<file path="config.mk">
export PLATFORM = ihp-sg13g2
export DESIGN_NAME = calc_op_sequencer
export DESIGN_NICKNAME = d
export VERILOG_FILES = /design/src/rtl/calc_op_sequencer.sv
export SDC_FILE = /design/constraint.sdc
export NUM_CORES = 2
export LEC_CHECK = 0
export BUFFER_PORTS_ARGS = -buffer_cell sg13g2_buf_4
export CAP_MARGIN = 5
export CORE_UTILIZATION = 51
export CTS_BUF_LIST = sg13g2_buf_16
export CTS_CLUSTER_DIAMETER = 100
export DETAILED_ROUTE_END_ITERATION = 12
export PLACE_DENSITY = 0.66
export SLEW_MARGIN = 20
export SYNTH_ARGS = -nofsm -noshare
export SYNTH_HDL_FRONTEND = slang
export SYNTH_SLANG_ARGS = --single-unit
</file>
<file path="constraint.sdc">
create_clock -name clock -period 5.7 [get_ports clock]
set_input_delay 0.57 -clock clock [delete_from_list [all_inputs] [get_ports clock]]
set_output_delay 0.57 -clock clock [all_outputs]
set_load 0.02 [all_outputs]
</file>
<file path="src/rtl/calc_op_sequencer.sv">
// Key-to-command sequencer between the numpad decoder and the RPN operand stack.
// Each accepted key yields one registered command; division runs a multi-cycle restoring divider.
//
// state    | meaning
// IDLE     | waiting for a new key
// ISSUE    | one-cycle command pulse on the outputs
// DIV_RUN  | restoring divider iterating, one quotient bit per cycle
// DIV_DONE | sign-correct quotient, issue pop+write
module calc_op_sequencer #(
    parameter int WIDTH   = 32,
    parameter int COUNT_W = 6
) (
    input  logic               clock,
    input  logic               reset,
    input  logic [4:0]         key,
    input  logic [WIDTH-1:0]   top,
    input  logic [WIDTH-1:0]   next,
    input  logic [COUNT_W-1:0] count,
    output logic               write,
    output logic               push,
    output logic               pop,
    output logic [WIDTH-1:0]   new_value,
    output logic               busy,
    output logic               div_zero,
    output logic               op_error
);

    localparam int CNT_W = $clog2(WIDTH);

    typedef enum logic [1:0] {
        IDLE     = 2'd0,
        ISSUE    = 2'd1,
        DIV_RUN  = 2'd2,
        DIV_DONE = 2'd3
    } state_t;

    state_t             state_q, state_d;
    logic [4:0]         prev_key_q, prev_key_d;
    logic               write_q, write_d;
    logic               push_q, push_d;
    logic               pop_q, pop_d;
    logic [WIDTH-1:0]   new_value_q, new_value_d;
    logic               busy_q, busy_d;
    logic               div_zero_q, div_zero_d;
    logic               op_error_q, op_error_d;
    logic [CNT_W-1:0]   cnt_q, cnt_d;
    logic [WIDTH-1:0]   quo_q, quo_d;
    logic [WIDTH-1:0]   rem_q, rem_d;
    logic [WIDTH-1:0]   dvs_q, dvs_d;
    logic               sign_q, sign_d;

    logic               accept;
    logic [WIDTH:0]     trial;
    logic [WIDTH-1:0]   abs_top;
    logic [WIDTH-1:0]   abs_next;
    logic [3:0]         digit;

    function automatic logic [3:0] digit_of(input logic [3:0] code);
        logic [3:0] d;
        case (code)
            4'b0000: d = 4'd1;
            4'b0001: d = 4'd4;
            4'b0010: d = 4'd7;
            4'b0011: d = 4'd0;
            4'b0100: d = 4'd2;
            4'b0101: d = 4'd5;
            4'b0110: d = 4'd8;
            4'b1000: d = 4'd3;
            4'b1001: d = 4'd6;
            4'b1010: d = 4'd9;
            default: d = 4'd0;
        endcase
        return d;
    endfunction

    always_comb begin
        accept   = key[4] && (key != prev_key_q);
        abs_top  = top[WIDTH-1]  ? -top  : top;
        abs_next = next[WIDTH-1] ? -next : next;
        digit    = digit_of(key[3:0]);
        // Shift in the next dividend bit and try to subtract the divisor.
        trial    = {rem_q, quo_q[WIDTH-1]} - {1'b0, dvs_q};

        state_d     = state_q;
        prev_key_d  = key;
        write_d     = 1'b0;
        push_d      = 1'b0;
        pop_d       = 1'b0;
        op_error_d  = 1'b0;
        new_value_d = new_value_q;
        busy_d      = busy_q;
        div_zero_d  = div_zero_q;
        cnt_d       = cnt_q;
        quo_d       = quo_q;
        rem_d       = rem_q;
        dvs_d       = dvs_q;
        sign_d      = sign_q;

        case (state_q)
            IDLE: begin
                if (accept) begin
                    div_zero_d = 1'b0;
                    state_d    = ISSUE;
                    case (key[3:0])
                        4'b1100: push_d = 1'b1;
                        4'b0111: begin
                            write_d     = 1'b1;
                            new_value_d = -top;
                        end
                        4'b1101, 4'b1110, 4'b1111: begin
                            if (count < COUNT_W'(2)) begin
                                op_error_d = 1'b1;
                            end else begin
                                pop_d   = 1'b1;
                                write_d = 1'b1;
                                case (key[1:0])
                                    2'b01:   new_value_d = next + top;
                                    2'b10:   new_value_d = next - top;
                                    default: new_value_d = next * top;
                                endcase
                            end
                        end
                        4'b1011: begin
                            if (count < COUNT_W'(2)) begin
                                op_error_d = 1'b1;
                            end else if (top == '0) begin
                                div_zero_d = 1'b1;
                                state_d    = IDLE;
                            end else begin
                                quo_d   = abs_next;
                                dvs_d   = abs_top;
                                rem_d   = '0;
                                cnt_d   = '0;
                                sign_d  = next[WIDTH-1] ^ top[WIDTH-1];
                                busy_d  = 1'b1;
                                state_d = DIV_RUN;
                            end
                        end
                        default: begin
                            write_d     = 1'b1;
                            new_value_d = top * WIDTH'(10) + {{(WIDTH-4){1'b0}}, digit};
                        end
                    endcase
                end
            end
            ISSUE: state_d = IDLE;
            DIV_RUN: begin
                if (trial[WIDTH]) begin
                    rem_d = {rem_q[WIDTH-2:0], quo_q[WIDTH-1]};
                end else begin
                    rem_d = trial[WIDTH-1:0];
                end
                quo_d = {quo_q[WIDTH-2:0], ~trial[WIDTH]};
                cnt_d = cnt_q + 1'b1;
                if (cnt_q == CNT_W'(WIDTH-1)) begin
                    state_d = DIV_DONE;
                end
            end
            DIV_DONE: begin
                pop_d       = 1'b1;
                write_d     = 1'b1;
                new_value_d = sign_q ? -quo_q : quo_q;
                busy_d      = 1'b0;
                state_d     = IDLE;
            end
            default: state_d = IDLE;
        endcase
    end

    always_ff @(posedge clock) begin
        if (reset) begin
            state_q     <= IDLE;
            prev_key_q  <= 5'b00000;
            write_q     <= 1'b0;
            push_q      <= 1'b0;
            pop_q       <= 1'b0;
            new_value_q <= '0;
            busy_q      <= 1'b0;
            div_zero_q  <= 1'b0;
            op_error_q  <= 1'b0;
            cnt_q       <= '0;
            quo_q       <= '0;
            rem_q       <= '0;
            dvs_q       <= '0;
            sign_q      <= 1'b0;
        end else begin
            state_q     <= state_d;
            prev_key_q  <= prev_key_d;
            write_q     <= write_d;
            push_q      <= push_d;
            pop_q       <= pop_d;
            new_value_q <= new_value_d;
            busy_q      <= busy_d;
            div_zero_q  <= div_zero_d;
            op_error_q  <= op_error_d;
            cnt_q       <= cnt_d;
            quo_q       <= quo_d;
            rem_q       <= rem_d;
            dvs_q       <= dvs_d;
            sign_q      <= sign_d;
        end
    end

    assign write     = write_q;
    assign push      = push_q;
    assign pop       = pop_q;
    assign new_value = new_value_q;
    assign busy      = busy_q;
    assign div_zero  = div_zero_q;
    assign op_error  = op_error_q;

endmodule
</file>
* Word level (Yosys, flattened, before mapping)
Memory sizes are Yosys's and may differ from the RTL's.
Index checks and enable logic that the tools add are counted.
** Cells by class
- Add/sub/neg operators :: 8
- Multipliers :: 2
- Div/mod/pow operators :: 0
- Order comparisons :: 1
- Equality and inequality tests :: 20
- Shift-type cells :: 0
- Mux-type cells :: 47
- Bitwise operators :: 7
- Reduce and logical (&&, ||, !) cells :: 17
** Operators with widths (number)
- 2-to-1 mux 32 bit :: 14
- one-hot mux 32 bit (2 select lines) :: 4
- negation 32 bit :: 3
- one-hot mux 32 bit (3 select lines) :: 1
- subtractor 33 x 32 -> 33 bit :: 1
- adder 32 bit :: 1
- adder 32 x 4 -> 32 bit :: 1
- logical NOT 32 bit :: 1
- multiplier 32 x 3 -> 31 bit, second input constant :: 1
- multiplier 32 x 32 -> 32 bit :: 1
- subtractor 32 bit :: 1
- equality test 4 bit, second input constant :: 5
- 2-to-1 mux 5 bit :: 4
- AND reduction 5 bit :: 3
- 2-to-1 mux 1 bit :: 13
- != test 2 bit, second input constant :: 6
- 2-to-1 mux 2 bit :: 5
- one-hot mux 5 bit (2 select lines) :: 1
- one-hot mux 1 bit (2 select lines) :: 4
- OR reduction 4 bit :: 2
- equality test 2 bit, second input constant :: 3
- less-than comparator 6 x 2 -> 1 bit, second input constant :: 1
- NOT 1 bit :: 6
- one-hot mux 2 bit (3 select lines) :: 1
- 14 further kinds :: 19
** Word-level totals
- Bits in registers :: 147
- Bits in latches :: 0
- Bits in writable memories :: 0
- Memory bits (read-only) :: 64
- Memories :: 1
** Memories
- (name not given) :: depth 16, bits a word 4, read ports 1, clocked after memory_dff 0, wr ports 0, RTL line 60 : case (code)

* Depth between registers and ports, before layout
- Depth after elaboration :: 7
- Gate-level depth with buffers :: 40
- Mapped depth without buffers :: 29

* Least setup slack after synthesis
OpenSTA, ideal clock, no wires.
- Kind :: input to register
- Start :: input port top[4]
- End :: register new_value_q[31] (netlist: new_value[31])
- Arrival time :: 4.605 ns
- Slack :: 0.957 ns
- Stages on the path :: 34
- Path buffers :: 5
- Cells stage by stage :: buf_8 > buf_16 > nand4_1 > o21ai_1 > xnor2_1 > xnor2_1 > xor2_1 > mux2_1 > buf_2 > nor2_1 > nand3_1 > buf_1 > xor2_1 > xnor2_1 > and3_1 > o21ai_1 > a221oi_1 > buf_2 > a21o_2 > nand3_1 > o21ai_1 > nand3_1 > nand4_1 > a22oi_1 > o21ai_1 > a221oi_1 > o21ai_1 > a21o_1 > a21o_1 > a221oi_1 > mux2_1 > a21oi_2 > o21ai_1 > a221oi_1
** Between the ends
- Word-level cells in the longest chain between the ends :: 6
- Elaborated cells on any way between the ends :: 11
- Classes of those cells :: add/sub (4); mul (2); mux (5)
** RTL lines
- start, declared :: RTL line 16 : input logic [WIDTH-1:0] top,
- parallel branches: the longest is 3 deep, another holds multiplier 32 x 3 -> 31 bit
- one-hot mux 32 bit (3 select lines) * :: RTL line 104 : case (key[3:0])
- 2-to-1 mux 32 bit * :: RTL line 101 : if (accept) begin
- one-hot mux 32 bit (2 select lines) * :: RTL line 99 : case (state_q)
- end signal, assigned :: RTL line 192 : new_value_q <= new_value_d;
- end, declared :: RTL line 42 : logic [WIDTH-1:0] new_value_q, new_value_d;
Every way passes the cells marked *. The select of a mux whose other input is x is not followed.
A chain may end at the register's enable or synchronous reset.

* Worst setup path in the final report
- Start :: input port top[5]
- End :: register new_value_q[31] (netlist: new_value[31])
Same word-level chain as after synthesis.

==> flow_summary.ini <==
[synthesis]
synth-compound-area-share_pct = 18.82
synthTopCellsByCount = nand2_1, xnor2_1, o21ai_1
ys.flop_type = dfrbpq_1
synthXorXnorAreaFrac_pct = 27.69
synth-seq-area-share_pct = 10.59
synth_top_area_cell = xnor2_1
netlist_area_um2 = 68030
synth.top_cell.area_share_pct = 20.89
yosys_warnings = 1
synth_cell_types = 39
ys_ff_latch = 147
yosysMostFrequentCell = nand2_1
ys_top_cells_by_area = xnor2_1, nand2_1, dfrbpq_1, o21ai_1, xor2_1
synth.avg_cell_area_um2 = 11.06
muxShareOfSynthArea_pct = 0.6668
synth_comb_area_leader = simple AND/OR/NAND/NOR gates
synthSimpleGateAreaFrac_pct = 31.43
syn_inst = 6152

[clocking]
cts_hold_buf = 0
cts_sinks = 147
h-tree-depth = 5
cts-root-buf = buf_16
cts_buffers = 49
clk_path_buf_depth = 3
clk_pin_slew_ns = 0.02
insertion_delay_ns = 0.29
cts_tree = done

[routing]
vias = 39207
wl_metal4_um = 7824
first_iter_violations = 2553
post_drt_wl_per_cell_um = 24.82
drt_wl_total_um = 160100
drc = 0
firstDrtPassIters = 5
avgViaCountPerCell = 6.079
drt.antenna.violating_nets = 0
metal2_length_um = 80400
metal3_length_um = 71860

[critical_path]
cpMostUsedCell = nand2b_1
rrSetupSlack_ns = 0.63
rr_startpoint = quo_q[31]
cp_slowest_cell = a221oi_1
crit_type = input port to flip-flop
reg2reg_to = rem_q[5]
slowest_delay_ns = 0.30
path_buf_inv = 6
cp.required_ns = 5.85
endpoint_kind = flip-flop
r2r_cells = 31
arrival_ns = 5.45
start_kind = input port
crit_family = simple AND/OR/NAND/NOR gates
path_max_fanout = 8

[placed_design]
place.gp.congestion = 0.5001
dp_slack_ns = 0.06262
place_hpwl_um = 136300
portBuffers = 113

[sta]
layout_setup_ws_ns = 0.3991
slew-limit-headroom_pct = 81.54
max_freq_mhz = 188.6
fin_crit_ns = 5.301
skew_ns = 0.009529
hold_viol = 0
maxSlewViolCount = 0
finalSetupViolCount = 0
drv_fanout = 1
finalSetupTns_ns = 0
tightest_slew_ns = 0.4629
rsz0062_at_grt = false
period_share_pct = 93.00
worst_hold_slack_ns = 0.2962

[die]
row_count = 96
io_pins = 115
nWellTaps = 0
die_h_um = 400.2
core_region_area_um2 = 132400
die_x_um = 400.2
dieArea_um2 = 160200
start_util_pct = 51.39

[global_routing]
antenna_found_initial = 0
grt_usage_pct = 12.69
grt_pass1_vias = 37106
grt_pass1_wl_um = 246500
grt_overflow_total = 0
grt_max_degree = 17

[final_layout]
fin_nets = 6516
final_util_pct = 53.73
nFillCells = 8221
antenna_cells = 0
layout-drive-gt1-share_pct = 4.217
area_growth_pct = 4.547

[min_path]
hold_depth = 2
min_from = new_value[17]
hold_class = flip-flop to flip-flop
worstHoldEndpoint = new_value[17]

[flow_run]
drv_cap = 0

[outcome]
violations = max-fanout violations
status = finished with violations
==> cell families after synthesis <==
family,after synthesis
AOI/OAI and AO/OA,1306
xor gates and xnor gates,1298
buffers and inverters,766
DFF,147
muxes,25
other,1
and+or+nand+nor,2609
==> worst max-delay path by stage <==
stage / end / start / slack, ns / depth (start not counted)
after CTS: new_value[31] / top[6] / 0.37 / 33
after floorplan: new_value[31] / top[4] / 0.96 / 34
after global placement: new_value[31] / top[2] / 0.16 / 31
final: new_value[31] / top[5] / 0.40 / 33
after global routing: rem_q[12] / quo_q[31] / 0.005 / 31
after detailed placement: new_value[31] / top[6] / 0.06 / 33
==> metal layers <==
| layer | part of all wire, % | track usage, % | vias up |
|---|---|---|---|
| Metal2 | 50 | 30.58 | 17556 |
| Metal5 | 0.0019 | 0 | - |
| Metal1 | - | - | 20537 |
| Metal4 | 4.9 | 0.3789 | 2 |
| Metal3 | 45 | 20.71 | 1112 |
==> flip-flops by register name, summed over array words and instances (netlist names), 2 cells and up <==
name and flops:
cnt_q 5, dvs_q 32, new_value 32, prev_key_q 5, quo_q 32, rem_q 32, state_q 2
==> worst register-to-register path: cells and delay by family (launching register included) <==
kind                   cells  stage delay, ns
AO/OA/AOI/OAI             18            2.78
XOR/XNOR                   2            0.34
buffers and inverters      2            0.50
AND/OR/NAND/NOR            9            1.12
flip-flops                 1            0.23
==> cell usage in the layout, fill, tap and decap left out, drive strengths merged <==
| cell | count |
|---|---|
| nand2 | 1053 |
| xnor2 | 979 |
| buf | 756 |
| o21ai | 636 |
| nor2 | 542 |
| a21oi | 404 |
| xor2 | 319 |
| inv | 162 |
| or2 | 156 |
| and2 | 155 |
| dfrbpq | 147 |
| tiehi | 147 |
| nor3 | 145 |
| nand2b | 140 |
| nand3 | 124 |
| nor2b | 116 |
| a22oi | 102 |
| a21o | 89 |
| nand4 | 76 |
| a221oi | 75 |
| or3 | 30 |
| mux2 | 25 |
| nand3b | 24 |
| and3 | 18 |
| nor4 | 18 |
| and4 | 6 |
| or4 | 6 |
==> stage by stage <==
stage / std cells / area, um2
after floorplan: 6298 / 69090
after global placement: 6373 / 68710
after detailed placement: 6373 / 68710
after CTS: 6435 / 71000
after global routing: 6450 / 71130
final: 6450 / 71130
==> layout make-up <==
type,instances,area (um2),share of cell area [%]
multi-input cells,5238,53480,75.18
inverters,149,811.0,1.140
repair buffers,707,6278,8.826
clock inverters,13,70.76,0.09948
tie cells,147,1067,1.500
flip-flops and latches,147,7201,10.12
clock buffers,49,2223,3.125
==> repair_timing <==
action,in CTS,in global routing
gates resized for setup,0,2
setup buffers,0,15
setup endpoints to repair,0,3
Power is left out: the tool's default activity adds up to more than one toggle a clock period on the data nets, which glitch-free logic cannot reach.
